$ cat src/rtl/pcm_sample_fifo.sv
// PCM sample conditioning plus show-ahead FIFO in the decimator clock domain (mclk1).
// Define PCM_DC_BLOCK_EN to enable the DC tracker with saturation; otherwise samples are offset-binary converted.
module pcm_sample_fifo #(
   parameter int DEPTH    = 16,
   parameter int DC_SHIFT = 6
) (
   input  logic                     mclk1,
   input  logic                     reset,
   input  logic [7:0]               sample_in,
   input  logic                     sample_en,
   output logic [7:0]               m_data,
   output logic                     m_valid,
   input  logic                     m_ready,
   output logic [$clog2(DEPTH):0]   level,
   output logic                     overflow,
   input  logic                     clr_ovf
);

   localparam int             AW       = $clog2(DEPTH);
   localparam logic [AW:0]    FULL_LVL = (AW+1)'(DEPTH);

   generate
      if (DEPTH < 4 || (1 << AW) != DEPTH) begin : g_bad_depth
         $error("pcm_sample_fifo: DEPTH must be a power of two >= 4");
      end
      if (DC_SHIFT < 2 || DC_SHIFT > 12) begin : g_bad_shift
         $error("pcm_sample_fifo: DC_SHIFT must be in 2..12");
      end
   endgenerate

   logic [7:0] y;

`ifdef PCM_DC_BLOCK_EN
   localparam int               ACC_W   = 8 + DC_SHIFT;
   localparam logic [ACC_W-1:0] ACC_RST = ACC_W'(128) << DC_SHIFT;

   logic [ACC_W-1:0] dc_acc;
   logic [7:0]       dc;
   logic signed [8:0] diff;

   assign dc   = dc_acc[ACC_W-1:DC_SHIFT];
   assign diff = $signed({1'b0, sample_in}) - $signed({1'b0, dc});

   always_comb begin
      if (diff > 9'sd127)
         y = 8'h7F;
      else if (diff < -9'sd128)
         y = 8'h80;
      else
         y = diff[7:0];
   end

   // dc_acc stays within [0, 256<<DC_SHIFT) because dc tracks its own top bits.
   always_ff @(posedge mclk1 or negedge reset) begin
      if (!reset)
         dc_acc <= ACC_RST;
      else if (sample_en)
         dc_acc <= dc_acc + ACC_W'(sample_in) - ACC_W'(dc);
   end
`else
   assign y = {~sample_in[7], sample_in[6:0]};
`endif

   logic [7:0] y_reg;
   logic       y_vld;

   always_ff @(posedge mclk1 or negedge reset) begin
      if (!reset) begin
         y_reg <= '0;
         y_vld <= 1'b0;
      end else begin
         y_vld <= sample_en;
         if (sample_en)
            y_reg <= y;
      end
   end

   // Stream: a word transfers on each mclk1 edge where m_valid & m_ready;
   // m_valid depends only on occupancy, and m_data is the head word, stable until popped.
   logic [7:0]    mem [DEPTH];
   logic [AW-1:0] wr_ptr, rd_ptr;
   logic          full, pop, wr;

   assign m_valid = (level != '0);
   assign m_data  = mem[rd_ptr];
   assign full    = (level == FULL_LVL);
   assign pop     = m_valid & m_ready;
   assign wr      = y_vld & (~full | pop);

   always_ff @(posedge mclk1 or negedge reset) begin
      if (!reset) begin
         wr_ptr   <= '0;
         rd_ptr   <= '0;
         level    <= '0;
         overflow <= 1'b0;
         for (int i = 0; i < DEPTH; i++)
            mem[i] <= '0;
      end else begin
         if (wr) begin
            mem[wr_ptr] <= y_reg;
            wr_ptr      <= wr_ptr + AW'(1);
         end
         if (pop)
            rd_ptr <= rd_ptr + AW'(1);
         case ({wr, pop})
            2'b10:   level <= level + (AW+1)'(1);
            2'b01:   level <= level - (AW+1)'(1);
            default: level <= level;
         endcase
         // A drop in the same cycle as clr_ovf keeps the flag set.
         if (y_vld & full & ~pop)
            overflow <= 1'b1;
         else if (clr_ovf)
            overflow <= 1'b0;
      end
   end

endmodule

$ cat config.mk
export PLATFORM = asap7
export DESIGN_NAME = pcm_sample_fifo
export DESIGN_NICKNAME = d
export VERILOG_FILES = /design/src/rtl/pcm_sample_fifo.sv
export SDC_FILE = /design/constraint.sdc
export NUM_CORES = 1
export LEC_CHECK = 0
export ABC_AREA = 1
export BUFFER_PORTS_ARGS = -buffer_cell BUFx2_ASAP7_75t_R
export CAP_MARGIN = 20
export CORE_MARGIN = 1.5
export CORE_UTILIZATION = 50
export CORNER = TC
export CTS_BUF_LIST = BUFx4_ASAP7_75t_R BUFx8_ASAP7_75t_R BUFx16f_ASAP7_75t_R
export CTS_CLUSTER_DIAMETER = 15
export DETAILED_ROUTE_END_ITERATION = 6
export MAX_ROUTING_LAYER = M5
export PLACE_DENSITY = 0.68
export SETUP_SLACK_MARGIN = 2.0
export SYNTH_ARGS = -nofsm -noshare
export SYNTH_HDL_FRONTEND = slang
export SYNTH_SLANG_ARGS = --single-unit
$ cat constraint.sdc
# times in ps, capacitances in fF
create_clock -name mclk1 -period 535 [get_ports mclk1]
set_input_delay 0 -clock mclk1 [delete_from_list [all_inputs] [get_ports mclk1]]
set_output_delay 0 -clock mclk1 [all_outputs]
set_load 0.5 [all_outputs]
==> flow_metrics.tcl, run 1 <==
set metrics [dict create \
    crit_path_start_kind "flop" \
    core-area_um2 273.0 \
    dpl_worst_slack_ps 136.3 \
    period_needed_ps 448.7 \
    avgRoutedWirePerCell_um 2.080 \
    wirelength_um 2945 \
    num_vias 9502 \
    drcViolationCount 0 \
    layout_common_cells "NOR2x1 (255), AOI21x1 (158), INVx1 (156), DFFASRHQNx1 (151), TIEHIx1 (151)" \
    synth_top_area_share 0.4135 \
    path_class "reg -> out" \
    cpPeakStageDelay_ps 69 \
    die_w_um 19.64 \
    layout_commonest_cell "NOR2x1" \
    hold_viol 0 \
    cp_slowest_cell "DFFASRHQNx1" \
    drtAntennaViolNets 0 \
    post-route-util 0.5873 \
    arrival_ps 449 \
    diodes 0 \
    cts_hold_buffers 72 \
    grt.overflow.total 0 \
    netlist_top_cells_area "DFFASRHQNx1 (41%), NOR2x1 (16%), AOI21x1 (13%), NAND2x1 (5.9%), INVx1 (5.0%)" \
    period_share 0.8387 \
    cp_max_fo 37 \
    synth_warnings 1 \
    ios 28 \
    rsz0062_at_grt "false" \
    cts_sinks 151 \
    crit_start "rd_ptr[0]" \
    place.detailed.hpwl_um 1859 \
    synthesis.area_um2 138.4 \
    end_kind "output port" \
    setup_viol 0 \
    htreeDepth 4 \
    portBuffers 27 \
    die_h_um 19.64 \
    syn-instance-count 1058 \
    clockBufferDepth 2 \
    firstDrtPassIters 4 \
    viasPerCell 6.710 \
    cts-root-buf "BUFx4" \
    timing.rr.end "mem[115]" \
    finClkSkew_ps 9.359 \
    synth_cell_types 26 \
    largest_reg_flops 128 \
    path_clk_slew_ps 16 \
    dieArea_um2 385.7 \
    grt_pass1_wl_um 4652 \
    p_leak_uw 0.09829 \
    area_growth_pct 15.83 \
    hp-class "in -> reg" \
    ff2ff_setup_slack_ps 134 \
    crit_chain "INVx2, BUFx6f, OA21x2, OAI21x1, AOI21x1, OAI21x1, NAND2x1, BUFx2" \
    fin_nets 1296 \
    cts_buffers 17 \
    cts_tree "built" \
    required_ps 535 \
    grt_use_total 0.1235 \
    relSlewSlack 0.2656 \
    drt_iter0_drc 142 \
    reg2reg_from "level[4]" \
    gp_congestion 0.5982 \
    worstMarginPinSlew_ps 235.0 \
    worstSkewPairLatency_ps 110 \
    whs_ps 11.60 \
    final-max-slew-violation-count 0 \
    ys_seq_area_frac 0.4135 \
    status "complete, no violations" \
    endpoint "m_data[1]" \
    syn_area_per_cell_um2 0.1308 \
    start_util 0.5070 \
    grt_pass1_vias 8773 \
    yosysTopAreaCell "DFFASRHQNx1" \
    clock.fmax_ghz 2.229 \
    maxCapViolCount 0 \
    worst_ir_drop_vdd_mv 4.874 \
    power_density_nw_per_um2 13880 \
    reg2reg_depth 7 \
    worst_slack_ps 86.32 \
    row_count 61 \
    drive_gt1_frac 0.1692 \
    grt_max_degree 97 \
    setup_tns_ps 0 \
    crit_top_cell "OAI21x1" \
    yosys_register_bits 151 \
    postCtsSetupRepairBufs 0 \
]
[final cells by class]
| class | count | area (µm²) |
|---|---|---|
| flip-flops and latches | 151 | 57.24 |
| tie cells | 151 | 6.605 |
| clock inverters | 15 | 2.479 |
| multi-input cells | 685 | 69.20 |
| inverters | 158 | 6.940 |
| clock buffers | 17 | 5.234 |
| well taps | 122 | 3.558 |
| repair buffers | 117 | 9.098 |
| fillers | 1474 | 112.7 |
[synthesized netlist by cell type, drive strengths merged]
library cell	count
DFFASRHQN	151
NOR3	1
AOI22	6
AND3	1
NAND3	1
TIEHI	1
NOR2	260
AND2	7
OR3	8
AO32	1
INV	158
NAND2	109
FA	2
AOI21	158
AO21	33
XNOR2	1
XOR2	6
OA21	33
BUF	63
OAI21	58
[worst min-delay path by stage]
| stage | startpoint | endpoint | slack (ps) | cells after the start |
|---|---|---|---|---|
| floorplan | reset | level[0] | -21 | 0 |
| global placement | sample_en | y_vld | 23 | 1 |
| detailed placement | sample_en | y_vld | 23 | 1 |
| CTS | sample_in[7] | y_reg[7] | 8 | 9 |
| global route | sample_in[1] | y_reg[1] | 8 | 8 |
| finish | sample_in[1] | y_reg[1] | 12 | 8 |
[metrics by stage]
stage | cell area, µm² | instances | power, µW
final | 160.4 | 1416 | 2225
after global routing | 160.4 | 1416 | 2311
after CTS | 160.4 | 1416 | 2232
after detailed placement | 147.3 | 1312 | 1815
after global placement | 147.3 | 1312 | 1805
after floorplan | 145.0 | 1208 | 1668
[critical path, delay by kind of cell (launching register included)]
| kind | cells | cell delay, ps |
|---|---|---|
| AOI/OAI and AO/OA | 4 | 91 |
| buffers and inverters | 3 | 128 |
| DFF | 1 | 69 |
| and+or+nand+nor | 1 | 22 |
[kinds of logic after synthesis]
kind of cell,Yosys count,synth area share
xor+xnor,7,0.008110
simple gates,387,0.2544
buf+inv,221,0.08636
other cells,1,0.0003160
fa+ha+maj,2,0.002949
flops,151,0.4135
compound gates,289,0.2343
[power by group]
group | switching [µW] | leakage (µW) | internal, µW
combinational | 765 | 0.0608 | 407
clock | 177 | 0.0104 | 230
sequential | 68.2 | 0.0271 | 578
[routing by layer]
metal,track usage,up-vias,wire [µm]
M1,-,3562,-
M2,0.2305,5480,1190
M3,0.1959,428,1503
M4,0.01813,32,212
M5,0.01606,0,38
M6,-,0,0
M7,-,-,0
Power figures use the tool's default switching activity.
==> run 2: changes to the inputs <==
- PLACE_DENSITY: 0.68 -> 0.71
- clock period: 535 -> 370 ps (I/O delays scaled with it)
==> flow_metrics.tcl, run 2 (synthesis gave the netlist of run 1 again) <==
set metrics [dict create \
    ff2ff_setup_slack_ps 8 \
    diodes 0 \
    worstSkewPairLatency_ps 108 \
    drt_iter0_drc 136 \
    cts_buffers 17 \
    hold_viol 0 \
    hp-class "in -> async" \
    end_kind "output port" \
    path_class "reg -> out" \
    drive_gt1_frac 0.1934 \
    wl_m4_um 269 \
    die_w_um 19.64 \
    stdcell_count 1446 \
    fin_nets 1326 \
    post-route-util 0.5997 \
    period_needed_ps 367.1 \
    cts_tree "built" \
    firstDrtPassIters 4 \
    layout_commonest_cell "NOR2x1" \
    p_leak_uw 0.1046 \
    period_share 0.9923 \
    area_growth_pct 18.27 \
    rsz0062_at_grt "true" \
    grt_use_total 0.1225 \
    m3_length_um 1545 \
    power_density_nw_per_um2 20070 \
    wl_m2_um 1101 \
    ios 28 \
    gp_congestion 0.5990 \
    dieArea_um2 385.7 \
    cp_max_fo 34 \
    clock.fmax_ghz 2.724 \
    status "complete, no violations" \
    wirelength_um 2956 \
    timing.rr.end "mem[54]" \
    viasPerCell 6.632 \
    finClkSkew_ps 7.510 \
    path_clk_slew_ps 15 \
    grt_pass1_vias 8809 \
    die_h_um 19.64 \
    crit_start "rd_ptr[0]" \
    numPlacedInstances 1332 \
    grt_max_degree 65 \
    place.detailed.hpwl_um 1952 \
    start_util 0.5070 \
    final-max-slew-violation-count 0 \
    arrival_ps 367 \
    avgRoutedWirePerCell_um 2.044 \
    grt_pass1_wl_um 4615 \
    relSlewSlack 0.2093 \
    crit_path_start_kind "flop" \
    cts-root-buf "BUFx4" \
    setup_viol 0 \
    core-area_um2 273.0 \
    clockBufferDepth 2 \
    row_count 61 \
    cts_sinks 151 \
    layout_common_cells "NOR2x1 (253), AOI21x1 (158), INVx1 (155), DFFASRHQNx1 (151), TIEHIx1 (151)" \
    maxCapViolCount 0 \
    htreeDepth 4 \
    required_ps 370 \
    drcViolationCount 0 \
    worstMarginPinSlew_ps 253.0 \
    num_vias 9590 \
    setup_tns_ps 0 \
    reg2reg_from "level[4]" \
    largest_reg_flops 128 \
    reg2reg_depth 7 \
    endpoint "m_data[2]" \
    drtAntennaViolNets 0 \
    grt.overflow.total 0 \
    final.fill_count 1467 \
    portBuffers 27 \
    worst_ir_drop_vdd_mv 6.964 \
]
[run 2: area by class of cell]
type                       count  area, µm²  area share
clock buffer                  19      5.438     0.03321
tie                          151      6.605     0.04034
inverter                     158      6.969     0.04256
sequential                   151      57.24      0.3496
tap                          122      3.558     0.02173
multi-input combinational    685      69.55      0.4248
timing repair buffer         147      12.96     0.07916
clock inverter                13      1.414    0.008638
[run 2: stage by stage]
step	total power [µW]	hold WS (ps)	cell area (µm²)	worst slack, ps
after CTS	3236	0.6283	161.6	-0.09096
final	3286	9.515	163.7	2.866
after detailed placement	2645	23.80	149.3	6.284
after global routing	3411	9.994	163.7	-12.25
after floorplan	2412	-21.16	145.0	7.547
after global placement	2628	23.17	149.3	12.51
[run 2: power breakdown]
group	total [µW]	switching, µW	internal (µW)
registers	926	88.8	837
clock network	566	232	334
logic	1790	1140	654
[run 2: per-layer routing]
| metal | up-vias | GRT usage | part of all wire |
|---|---|---|---|
| M7 | - | - | 0 |
| M6 | 0 | - | 0 |
| M5 | 0 | 0.01627 | 0.013 |
| M4 | 51 | 0.01763 | 0.091 |
| M3 | 519 | 0.2017 | 0.52 |
| M2 | 5398 | 0.2199 | 0.37 |
| M1 | 3622 | - | - |
[run 2: how the worst min path moves through the flow]
stage                     endpoint  slack (ps)         start
after floorplan           level[0]         -21         reset
after global placement       y_vld          23     sample_en
after detailed placement     y_vld          24     sample_en
after CTS                 level[1]         0.6         reset
after global routing      y_reg[5]          10  sample_in[5]
final                     level[1]          10         reset
[run 2: worst max-delay path, cell delays in order (launching register included)]
cell and delay [ps]:
DFFASRHQNx1 73, BUFx8 49, NAND2x1 28, AO21x1 25, AOI21x1 16, OAI21x1 20, NAND2x1 11, BUFx2 20
[run 2: repair_timing]
action	in CTS	in global routing
hold buffers	70	1
gates resized for setup	13	20
endpoints found under the hold margin	171	3
setup buffers	1	8
gates cloned	0	2
pin swaps	1	15
endpoints found under the setup margin	8	74
==> run 3: changes to the inputs <==
- PLACE_DENSITY: 0.71 -> 0.68
- clock period: 370 -> 400 ps (I/O delays scaled with it)
==> flow_metrics.tcl, run 3 (synthesis gave the netlist of run 1 again) <==
set metrics [dict create \
    final-max-slew-violation-count 0 \
    grt_util_m2 0.2389 \
    worstMarginPinSlew_ps 204.8 \
    setup_viol 0 \
    clockBufferDepth 2 \
    p_int_uw 1645 \
    htreeDepth 4 \
    grt.overflow.total 0 \
    arrival_ps 388 \
    die_w_um 19.64 \
    cts_sinks 151 \
    reg2reg_from "level[4]" \
    avgRoutedWirePerCell_um 2.080 \
    drcViolationCount 0 \
    required_ps 400 \
    maxCapViolCount 0 \
    drive_gt1_frac 0.1781 \
    layout_common_cells "NOR2x1 (255), AOI21x1 (158), INVx1 (156), DFFASRHQNx1 (151), TIEHIx1 (151)" \
    path_class "reg -> out" \
    p_comb_frac 0.536 \
    rsz0062_at_grt "true" \
    final.fill_count 1506 \
    numPlacedInstances 1327 \
    stdcell_count 1430 \
    clock.fmax_ghz 2.578 \
    p_leak_uw 0.09939 \
    num_vias 9514 \
    busiest_layer "M2" \
    area_growth_pct 15.84 \
    crit_buf_inv 3 \
    cpPeakStageDelay_ps 78 \
    power_density_nw_per_um2 18560 \
    largest_reg_flops 128 \
    cts_buffers 17 \
    grtUsagem3 0.1952 \
    grt_use_total 0.1253 \
    min_from "sample_in[7]" \
    gp_congestion 0.5994 \
    grt_pass1_wl_um 4712 \
    netSwitchingFraction 0.4474 \
    crit_chain "INVx2, BUFx3, OA21x2, OAI21x1, AOI21x1, OAI21x1, NAND2x1, BUFx2" \
    grt_pass1_vias 8692 \
    cp_max_fo 21 \
    crit_path_start_kind "flop" \
    die_h_um 19.64 \
    grt_max_degree 74 \
    firstDrtPassIters 4 \
    wirelength_um 2974 \
    hold_viol 0 \
    layout_commonest_cell "NOR2x1" \
    row_count 61 \
    worstSkewPairLatency_ps 109 \
    period_share 0.9697 \
    setup_tns_ps 0 \
    finClkSkew_ps 8.567 \
    crit_family "buffers and inverters" \
    core-area_um2 273.0 \
    start_util 0.5070 \
    seqCellArea_um2 57.24 \
    clkPwrFrac 0.175 \
    seq_power_share 0.289 \
    grt_util_m4 0.01843 \
    place.detailed.hpwl_um 1952 \
    diodes 0 \
    cts-root-buf "BUFx4" \
    end_kind "output port" \
    worst_ir_drop_vdd_mv 8.921 \
    drtAntennaViolNets 0 \
    period_needed_ps 387.9 \
    hp-class "in -> reg" \
    p_sw_uw 1332 \
    crit_top_cell "OAI21x1" \
    dieArea_um2 385.7 \
    cp_slowest_cell "DFFASRHQNx1" \
    crit_start "rd_ptr[0]" \
    cts_tree "built" \
    viasPerCell 6.653 \
    path_clk_slew_ps 17 \
    fin_nets 1311 \
    portBuffers 27 \
    drt_iter0_drc 183 \
    multi_input_area_um2 69.20 \
    status "complete, no violations" \
    relSlewSlack 0.3601 \
    ios 28 \
]
run 3: path summary, 6_finish.rpt:
check / end / slack, ps / cells past startpoint
hold / removal: y_reg[7] / 11 / 9
max in group asynchronous: y_reg[4] / 319 / 7
hold reg to reg: mem[39] / 68 / 2
min in group asynchronous: mem[124] / 12 / 7
setup / recovery: m_data[5] / 12 / 8
setup reg to reg: mem[107] / 37 / 7
run 3: area by class of cell:
cell class | count | area share
Clock buffer | 20 | 0.03500
Tie cell | 151 | 0.04119
Inverter | 158 | 0.04328
Clock inverter | 11 | 0.005819
Sequential cell | 151 | 0.3569
Multi-Input combinational cell | 685 | 0.4315
Timing Repair Buffer | 132 | 0.06410
Tap cell | 122 | 0.02218
run 3: power groups by stage:
stage	sequential (µW)	clock [µW]	combinational, µW
floorplan	851	0	1380
global placement	866	0	1570
detailed placement	870	0	1580
CTS	861	524	1600
global route	871	540	1680
finish	860	521	1600
run 3: worst min-delay path: stages:
cell,delay (ps)
BUFx2,13
BUFx2,16
BUFx2,16
BUFx2,16
BUFx2,17
NAND2x1,8
BUFx2,17
OA21x2,15
BUFx2,17
run 3: timing repair:
action                                 CTS  global route
setup buffers                            0             0
hold buffers                            71             1
gates resized for setup                  2             3
endpoints found under the hold margin  172             3
setup endpoints to repair                7             8
run 3: metrics by stage:
stage / cell area [µm²] / power [µW] / setup WS, ps / hold WS [ps] / utilization
2_1_floorplan: 145.0 / 2231 / 37.55 / -21.16 / -
4_1_cts: 160.2 / 2982 / 6.295 / 4.380 / 0.5869
6_report: 160.4 / 2977 / 12.12 / 10.62 / 0.5873
3_3_place_gp: 148.5 / 2435 / 43.12 / 22.93 / 0.5438
3_5_place_dp: 148.5 / 2447 / 37.53 / 23.22 / 0.5438
5_1_grt: 160.4 / 3092 / 0.08643 / 10.64 / 0.5873
run 3: metal layers:
layer / vias up / wire, µm
M1: 3591 / -
M2: 5365 / 1186
M3: 517 / 1503
M4: 41 / 246
M5: 0 / 37
M6: 0 / 0
M7: - / 0
